[src/rtl/demux_pkg.sv]
// Shared types and constants for the buffered 1-to-4 demultiplexer.
// Channel FIFO state encoding and the select-to-one-hot helper live here.
package demux_pkg;

  localparam int NUM_CHAN = 4;
  localparam int SEL_W    = 2;

  typedef enum logic [1:0] {
    EMPTY   = 2'd0,
    PARTIAL = 2'd1,
    FULL    = 2'd2
  } chan_state_t;

  function automatic logic [NUM_CHAN-1:0] sel_decode(input logic [SEL_W-1:0] sel);
    logic [NUM_CHAN-1:0] onehot;
    onehot      = '0;
    onehot[sel] = 1'b1;
    return onehot;
  endfunction

endpackage

[src/rtl/demux_chan_fifo.sv]
// One output channel: small FIFO with occupancy counter and EMPTY/PARTIAL/FULL state.
// Pushes while FULL and pops while EMPTY are ignored, so callers may gate loosely.
module demux_chan_fifo
  import demux_pkg::*;
#(
  parameter int WIDTH = 32,
  parameter int DEPTH = 2
) (
  input  logic             clk,
  input  logic             rst_n,
  input  logic             push,
  input  logic [WIDTH-1:0] din,
  input  logic             pop,
  output logic [WIDTH-1:0] dout,
  output logic             valid,
  output logic             full
);

  localparam int PTR_W = $clog2(DEPTH);
  localparam int OCC_W = $clog2(DEPTH + 1);

  logic [WIDTH-1:0] mem_q [DEPTH];
  logic [PTR_W-1:0] rd_ptr_q, wr_ptr_q;
  logic [PTR_W-1:0] rd_ptr_d, wr_ptr_d;
  logic [OCC_W-1:0] occ_q, occ_d;
  chan_state_t      state_q;
  logic             do_push, do_pop;

  assign do_push = push & (state_q != FULL);
  assign do_pop  = pop  & (state_q != EMPTY);

  // NOTE: every variable gets a default at the top of always_comb, so no path leaves it unassigned and no latch is inferred.
  always_comb begin
    rd_ptr_d = rd_ptr_q;
    wr_ptr_d = wr_ptr_q;
    occ_d    = occ_q;
    // DEPTH is a power of two, so plain increment wraps modulo DEPTH.
    if (do_push) wr_ptr_d = wr_ptr_q + PTR_W'(1);
    if (do_pop)  rd_ptr_d = rd_ptr_q + PTR_W'(1);
    case ({do_push, do_pop})
      2'b10:   occ_d = occ_q + OCC_W'(1);
      2'b01:   occ_d = occ_q - OCC_W'(1);
      default: occ_d = occ_q;
    endcase
  end

  // NOTE: storage is not reset; state_q gates every read, so stale contents can never reach dout.
  always_ff @(posedge clk) begin
    if (do_push) mem_q[wr_ptr_q] <= din;
  end

  // NOTE: sequential state uses non-blocking assignments so all flops sample pre-edge values.
  always_ff @(posedge clk or negedge rst_n) begin
    if (!rst_n) begin
      rd_ptr_q <= '0;
      wr_ptr_q <= '0;
      occ_q    <= '0;
      state_q  <= EMPTY;
    end else begin
      rd_ptr_q <= rd_ptr_d;
      wr_ptr_q <= wr_ptr_d;
      occ_q    <= occ_d;
      case (state_q)
        EMPTY:   if (do_push) state_q <= PARTIAL;
        PARTIAL: begin
          if (occ_d == OCC_W'(DEPTH))  state_q <= FULL;
          else if (occ_d == '0)        state_q <= EMPTY;
        end
        FULL:    if (do_pop) state_q <= PARTIAL;
        default: state_q <= EMPTY;
      endcase
    end
  end

  assign valid = (state_q != EMPTY);
  assign full  = (state_q == FULL);
  assign dout  = valid ? mem_q[rd_ptr_q] : '0;

  a_occ_bound: assert property (@(posedge clk) disable iff (!rst_n) occ_q <= OCC_W'(DEPTH));
  a_state_occ: assert property (@(posedge clk) disable iff (!rst_n)
                                (state_q == EMPTY) == (occ_q == '0));

endmodule

[src/rtl/demux_1to4_32bit_buf.sv]
// Buffered 1-to-4 demultiplexer: steers each accepted word to FIFO[Select].
// InReady depends only on Select and FIFO state, never on InValid or OutReady.
module demux_1to4_32bit_buf
  import demux_pkg::*;
#(
  parameter int WIDTH = 32,
  parameter int DEPTH = 2
) (
  input  logic                Clock,
  input  logic                Reset_n,
  input  logic [WIDTH-1:0]    In,
  input  logic [SEL_W-1:0]    Select,
  input  logic                InValid,
  output logic                InReady,
  output logic [WIDTH-1:0]    Out0,
  output logic [WIDTH-1:0]    Out1,
  output logic [WIDTH-1:0]    Out2,
  output logic [WIDTH-1:0]    Out3,
  output logic [NUM_CHAN-1:0] OutValid,
  input  logic [NUM_CHAN-1:0] OutReady,
  output logic                Busy
);

  logic [NUM_CHAN-1:0]            full;
  logic [NUM_CHAN-1:0]            push;
  logic [NUM_CHAN-1:0]            pop;
  logic [NUM_CHAN-1:0][WIDTH-1:0] dout;
  logic                           accept;

  assign InReady = ~full[Select];
  assign accept  = InValid & InReady;
  assign push    = accept ? sel_decode(Select) : '0;
  assign pop     = OutValid & OutReady;

  for (genvar g = 0; g < NUM_CHAN; g++) begin : g_chan
    demux_chan_fifo #(
      .WIDTH (WIDTH),
      .DEPTH (DEPTH)
    ) u_fifo (
      .clk   (Clock),
      .rst_n (Reset_n),
      .push  (push[g]),
      .din   (In),
      .pop   (pop[g]),
      .dout  (dout[g]),
      .valid (OutValid[g]),
      .full  (full[g])
    );
  end

  assign Out0 = dout[0];
  assign Out1 = dout[1];
  assign Out2 = dout[2];
  assign Out3 = dout[3];
  assign Busy = |OutValid;

  a_push_onehot: assert property (@(posedge Clock) disable iff (!Reset_n) $onehot0(push));

endmodule

[config.mk]
export PLATFORM = ihp-sg13g2
export DESIGN_NAME = demux_1to4_32bit_buf
export DESIGN_NICKNAME = d
export VERILOG_FILES = /design/src/rtl/demux_pkg.sv /design/src/rtl/demux_chan_fifo.sv /design/src/rtl/demux_1to4_32bit_buf.sv
export SDC_FILE = /design/constraint.sdc
export NUM_CORES = 1
export LEC_CHECK = 0
export BUFFER_PORTS_ARGS = -buffer_cell sg13g2_buf_2
export CAP_MARGIN = 20
export CORE_MARGIN = 24
export CORE_UTILIZATION = 49
export CTS_CLUSTER_SIZE = 6
export DETAILED_ROUTE_END_ITERATION = 8
export PLACE_DENSITY_LB_ADDON = 0.25
export SYNTH_ARGS = -nofsm -noshare
export SYNTH_HDL_FRONTEND = slang
export SYNTH_HIERARCHICAL = 1
export SYNTH_SLANG_ARGS = --single-unit
[constraint.sdc]
create_clock -name Clock -period 1.35 [get_ports Clock]
set_clock_uncertainty 0.05 [all_clocks]
set_input_delay 0.3375 -clock Clock [delete_from_list [all_inputs] [get_ports Clock]]
set_output_delay 0.3375 -clock Clock [all_outputs]
set_load 0.05 [all_outputs]
==> results of run 1 <==
-- layer usage --
metal | GRT usage, % | part of all wire [%] | wire (µm) | up-vias
Metal5 | 0 | 0 | 0 | -
Metal4 | 0.0826 | 1.1 | 627 | 0
Metal3 | 15.0 | 43 | 23700 | 128
Metal2 | 24.0 | 56 | 31000 | 4640
Metal1 | - | - | - | 5218
-- cells by family (layout without fill, tap and decap cells) --
family,Yosys count,after routing,synth area share [%]
AO/OA/AOI/OAI,156,156,5.85
AND/OR/NAND/NOR,343,343,11.9
XOR/XNOR,28,28,1.67
flip-flops,280,280,56.4
other,4,256,0.119
buffers and inverters,89,478,4.47
multiplexers,261,261,19.6
-- timing repair --
action / 4_1_cts / 5_1_grt
setup buffers: 47 / 38
resized for setup: 527 / 96
pin swaps: 101 / 52
hold buffers: 0 / 0
cloned: 0 / 0
endpoints found under the setup margin: 151 / 192
-- cell usage after synthesis, types with 12 or more instances --
cell,number
xor2_1,12
nand2_1,134
nor2_1,16
a21oi_1,136
dfrbpq_1,280
xnor2_1,16
inv_1,13
o21ai_1,16
nand3_1,18
buf_1,44
nand2b_1,137
buf_8,28
mux2_1,260
-- how the worst min path moves through the flow --
stage,startpoint,to,slack [ns],depth (start not counted)
after global placement,g_chan[2].u_fifo/occ_q[1],g_chan[2].u_fifo/occ_q[1],0.23,1
after global routing,Reset_n,g_chan[0].u_fifo/occ_q[0],0.17,1
after detailed placement,g_chan[3].u_fifo/occ_q[1],g_chan[3].u_fifo/occ_q[1],0.23,1
after CTS,Reset_n,g_chan[0].u_fifo/occ_q[0],0.18,1
after floorplan,g_chan[0].u_fifo/occ_q[1],g_chan[0].u_fifo/occ_q[1],0.22,1
final,Reset_n,g_chan[0].u_fifo/occ_q[0],0.20,1
-- layout by cell type, fill, tap and decap left out, types with 10 or more instances in the layout --
cell and count:
a21oi_1 10, mux2_1 260, buf_2 67, xor2_1 12
nand2b_2 11, nand2_2 27, nor2_1 12, buf_1 79
buf_4 18, xnor2_1 16, nand3_1 18, a21oi_2 126
dfrbpq_1 268, dfrbpq_2 12, nand2_1 110, buf_8 209
nand2b_1 130, buf_16 91, tiehi 256, o21ai_1 16
-- flip-flops by register name, summed over array words and instances (netlist names) --
register and flops:
g_chan.u_fifo/mem_q 256, g_chan.u_fifo/rd_ptr_q 4, g_chan.u_fifo/wr_ptr_q 4, g_chan.u_fifo/occ_q 8, g_chan.u_fifo/state_q 8
-- power breakdown --
part           internal (W)  switching, W  total (W)
combinational       0.00950       0.00764     0.0171
clock               0.00562       0.00266    0.00829
sequential           0.0168       0.00165     0.0185
-- metrics by stage --
| stage | TNS (ns) | hold WS, ns | total power, W |
|---|---|---|---|
| after floorplan | 0 | 0.217 | 0.0256 |
| after global placement | -13.58 | 0.232 | 0.0294 |
| after detailed placement | -12.79 | 0.234 | 0.0297 |
| after CTS | -11.05 | 0.177 | 0.0424 |
| after global routing | -25.71 | 0.173 | 0.0455 |
| final | -9.58 | 0.197 | 0.0439 |
-- layout make-up --
| cell class | instances | share of cell area, % |
|---|---|---|
| multi-input combinational | 788 | 28.3 |
| tie | 256 | 5.09 |
| timing repair buffer | 407 | 22.2 |
| clock buffer | 57 | 6.54 |
| clock inverter | 1 | 0.0199 |
| sequential | 280 | 37.6 |
| inverter | 13 | 0.263 |
==> impl_results.md, run 1 <==
* Post-Syn Area per Cell at around 21 µm²
* CP startpoint kind: flop
* Max-cap check violation count at 0
* R2R cell count at 12
* Max transition margin at approximately 90%
* Port Buf Inserts at roughly 170
* Final Util at about three quarters
* Worst flop-to-flop path startpoint: g_chan[3].u_fifo/state_q[0]
* Total placed cells including tap cells at about 1700
* Max IR drop VDD at 14.8 mV
* Fin. Hold Viols at 0
* Max frequency at between 600 and 700 MHz
* Clk pin slew, worst setup/hold paths at 0.03 ns
* Post-route insts no fill at 1802
* Req. time, crit path at ~0.96 ns
* H-Tree Depth at 3
* Post-synthesis sequential area ratio at a little under three fifths
* Max Slew Vio Count at 0
* Final setup fails at 155
* Number of cell rows at 58
* Final Cell Area at between 30000 and 40000 µm²
* Global route overflow at 0
* Worst setup path class: flop to output pin
* Slowest CP cell: dfrbpq_2
* Crit end category: output pin
* CP endpoint: Out0[28]
* Multi-input logic area at about 10000 µm²
* Crit-path max cell delay at around 0.2 ns
* Min Tclk post-route at between 1.5 and 2 ns
* Max-fanout violation count at 0
* Mapped Area at ~24000 µm²
* Initial Util at 49.8%
* RSZ-0062 raised after global routing: yes
* FILL cells at roughly 1800
* Die Span Y at ~270 µm
* Unique masters post-synth at 26
* Failing checks: setup timing
* Pre-CTS setup slack at -0.183 ns
* HPWL after detailed placement at about 38000 µm
* # Taps at 0
* CTS Buffer Depth at 3
* Buf/Inv on CP at 4
* Status: complete, but fails checks
* Gr usage total at approximately a tenth
* Share of layout cells above drive strength 1 at ~32%
* Initial antenna violation count at 0
* Worst-path cell chain: buf_16 -> buf_16 -> buf_8 -> nand2b_2 -> a21oi_2 -> buf_8
* Syn Inst Count at 1161
* Area delta synth->final at 50.2%
* Synth area leaders: dfrbpq_1 56%, mux2_1 19%, nand2b_1 5.1%
* CTS tree: built
* Most used DFF post-synth: dfrbpq_1
* Root buf cell: buf_8
* Routed vias at about 10000
* Later-pin clock latency in the skew report at 0.32 ns
* Worst path depth at 6
* Power Dens Cells at 1200 nW/µm²
* Pleak at 1210 nW
* Die area at approximately 73000 µm²
* Die width at 271 µm
* Residual DRC at 0
* Reg2Reg Setup Slack at -0.04 ns
* Synth Warn # at 7
* DR pass1 iterations at 4
* RR Endpoint: g_chan[3].u_fifo/state_q[1]
* Setup ws final at -0.167 ns
* Diode count at 0
* Hold/Removal Path Class: primary input to asynchronous set/reset pin
* Wirelength per Cell at 30.7 µm
* Drt first-iter violations at a little under 500
* Global-route wire length before repair at approximately 80000 µm
* DP Area at 29000 µm²
* Vias in the first global route at around 10000
* Largest net degree at the start of global routing at 9
* Top-area cell type share of the netlist area at 56.4%
* I/O pins at 175
* Reg area at 13700 µm²
* Num CTS Buffers at 56
* Part of the cycle the worst path needs at 112%
* Clk sinks at 280
* Leading area contributor after synthesis: dfrbpq_1
* CP delay by family, top: buffers and inverters
* Post-synthesis sequential element count at 280
* Arr. time, crit path at ~1.1 ns
* Final ANT Viol Nets at 0
* Crit path from: g_chan[0].u_fifo/rd_ptr_q
* Worst-Margin Slew at 0.261 ns
* Routability cong. at around 0.53
* Final #Nets at between 1500 and 2000
* Placeable Area at 48800 µm²
* Drt via density at between 5 and 6
* Crit Path Max Fanout at 6
* Final wirelength at approximately 55000 µm
(Power assumes the default switching activity.)
==> inputs of run 2 (changes only) <==
- clock period: 1.35 -> 1.25 ns (I/O delays scaled with it)
==> run 2 against run 1 <==
Net effect:
- the flow still finishes with violations (setup timing)
- global-route usage decreased by 0.14 points
- non-clock buffer count increased by 30
- clock power increased by 8.3%
- largest cell class unchanged
==> impl_results.md, run 2 (synthesis results as in run 1) <==
* Initial Util at around half
* Later-pin clock latency in the skew report at between 0.3 and 0.4 ns
* Crit Path Max Fanout at 8
* Largest reg by FF count: g_chan.u_fifo/mem_q
* Part of the cycle the worst path needs at 116%
* Max Used Layer: Metal4
* I/O pins at around 180
* Max-cap check violation count at 0
* # Taps at 0
* Die Span Y at between 200 and 300 µm
* Max reg flops at between 200 and 300
* Area delta synth->final at 54.3%
* CP delay by family, top: buffers and inverters
* Req. time, crit path at around 0.89 ns
* Final setup fails at roughly 270
* Number of cell rows at between 50 and 60
* Global-route wire length before repair at 79500 µm
* Root buf cell: buf_8
* Final ANT Viol Nets at 0
* Diode count at 0
* H-Tree Depth at 3
* Num CTS Buffers at 56
* P_sw at between 0.01 and 0.015 W
* Min Tclk post-route at approximately 1.5 ns
* DR WL Metal4 at between 1000 and 1500 µm
* Reg2Reg Setup Slack at -0.11 ns
* Crit end category: output pin
* Power Dens Cells at 1280 nW/µm²
* Wirelength per Cell at slightly above 30 µm
* Crit-path max cell delay at between 0.2 and 0.25 ns
* Share of layout cells above drive strength 1 at roughly a third
* Total placed cells including tap cells at around 1700
* Clk pin slew, worst setup/hold paths at roughly 0.020 ns
* Hold slack at around 0.16 ns
* Commonest cells after routing, fill and taps aside: 268 x dfrbpq_1, 260 x mux2_1, 256 x tiehi
* Port Buf Inserts at around 170
* Setup ws final at -0.205 ns
* Reg area at approximately 14000 µm²
* Arr. time, crit path at about 1.1 ns
* Final #Nets at 1873
* DP Area at between 20000 and 30000 µm²
* Commonest non-fill, non-tap cell in the layout: dfrbpq_1
* Regs by FF count: g_chan.u_fifo/mem_q (256), g_chan.u_fifo/occ_q (8), g_chan.u_fifo/state_q (8)
* RSZ-0062 raised after global routing: yes
* Status: complete, but fails checks
* Metal3 wire len at ~23000 µm
* Placeable Area at 48800 µm²
* Die width at between 200 and 300 µm
* Failing checks: setup timing
* Final wirelength at 55900 µm
* Max IR drop VDD at 28.2 mV
* Max transition margin at around 90%
* Buf/Inv on CP at 4
* HPWL after detailed placement at between 30000 and 40000 µm
* Worst setup path class: flop to output pin
* Post-route insts no fill at 1836
* Vias in the first global route at roughly 11000
* Worst-Margin Slew at around 0.26 ns
* Worst-path cell chain: buf_8 -> buf_16 -> buf_16 -> nand2_2 -> a21oi_2 -> buf_8
* Max-fanout violation count at 0
* Final Cell Area at 37500 µm²
* Clock Power Share at 18.7%
* Drt via density at 5.56
* Global route overflow at 0
* Pre-CTS setup slack at -0.191 ns
* Routability cong. at between 0.5 and 0.6
* Hold/Removal Path Class: primary input to asynchronous set/reset pin
* Switching part of the total power at a little over a quarter
* Wire length on Metal2 at roughly 31000 µm
* Slowest CP cell: dfrbpq_2
* Setup TNS at -23.90 ns
* FILL cells at between 1500 and 2000
* Pint at between 0.03 and 0.04 W
* Sequential share of power at between 40 and 50%
* Comb power frac at about two fifths
* Drt first-iter violations at around 500
* Gr usage total at under 10%
* Fin. Hold Viols at 0
* DR pass1 iterations at 4
* Routed vias at 10199
* CTS tree: built
* CTS Buffer Depth at 3
* Initial antenna violation count at 0
* Die area at approximately 73000 µm²
* Max frequency at 687 MHz
* Max Slew Vio Count at 0
* Residual DRC at 0
* Pleak at 1190 nW
* Largest net degree at the start of global routing at 9
* CP startpoint kind: flop
* Clk sinks at 280
* Multi-input logic area at 10300 µm²
==> run 2: cell types whose count changed in the layout (fill, tap and decap cells not counted), moves of 3 or more <==
cell and change:
buf_16 +16, buf_1 +11, buf_4 -10, buf_8 +10, buf_2 +7, nand2_1 +6, nand2_2 -6, a21oi_1 -5
a21oi_2 +5, and2_1 -3, and2_2 +3
==> run 2: path summary, 6_finish.rpt <==
kind	endpoint	cells past startpoint	from
hold / removal	g_chan[0].u_fifo/state_q[1]	1	Reset_n
setup reg to reg	g_chan[1].u_fifo/mem_q[1][13]	10	g_chan[1].u_fifo/state_q[1]
hold reg to reg	g_chan[2].u_fifo/occ_q[1]	1	g_chan[2].u_fifo/occ_q[1]
min in group Clock	g_chan[2].u_fifo/mem_q[0][25]	2	In[25]
max in group asynchronous	g_chan[1].u_fifo/wr_ptr_q	2	Reset_n
setup / recovery	Out0[4]	6	g_chan[0].u_fifo/rd_ptr_q
==> run 2: what timing repair did <==
item,4_1_cts,5_1_grt
setup endpoints to repair,150,294
hold endpoints to repair,0,0
resized for setup,507,168
setup buffers,29,62
hold buffers,0,0
pin swaps,95,68
==> run 2: layout make-up <==
| cell class | count | share of cell area, % |
|---|---|---|
| Sequential cell | 280 | 36.6 |
| Clock buffer | 61 | 6.44 |
| Multi-Input combinational cell | 788 | 27.6 |
| Clock inverter | 1 | 0.0193 |
| Inverter | 13 | 0.314 |
| Tie cell | 256 | 4.95 |
| Timing Repair Buffer | 437 | 24.1 |
==> run 2: per-stage QoR <==
| step | utilization (%) | total power (W) |
|---|---|---|
| 2_1_floorplan | - | 0.0277 |
| 3_3_place_gp | 59.8 | 0.0319 |
| 3_5_place_dp | 59.8 | 0.0322 |
| 4_1_cts | 72.4 | 0.0458 |
| 5_1_grt | 76.9 | 0.0498 |
| 6_report | 76.9 | 0.0481 |
==> run 2: routing by layer <==
metal / track usage [%] / vias up
Metal3: 14.8 / 148
Metal5: 0 / -
Metal4: 0.112 / 0
Metal1: - / 5285
Metal2: 23.6 / 4766
==> run 2: power groups by stage <==
| stage | registers, W | logic (W) | clock network, W |
|---|---|---|---|
| final | 0.0199 | 0.0191 | 0.00898 |
| after global routing | 0.0203 | 0.0201 | 0.00937 |
| after CTS | 0.0198 | 0.0170 | 0.00904 |
| after detailed placement | 0.0199 | 0.0123 | 0 |
| after global placement | 0.0197 | 0.0121 | 0 |
| after floorplan | 0.0193 | 0.00848 | 0 |
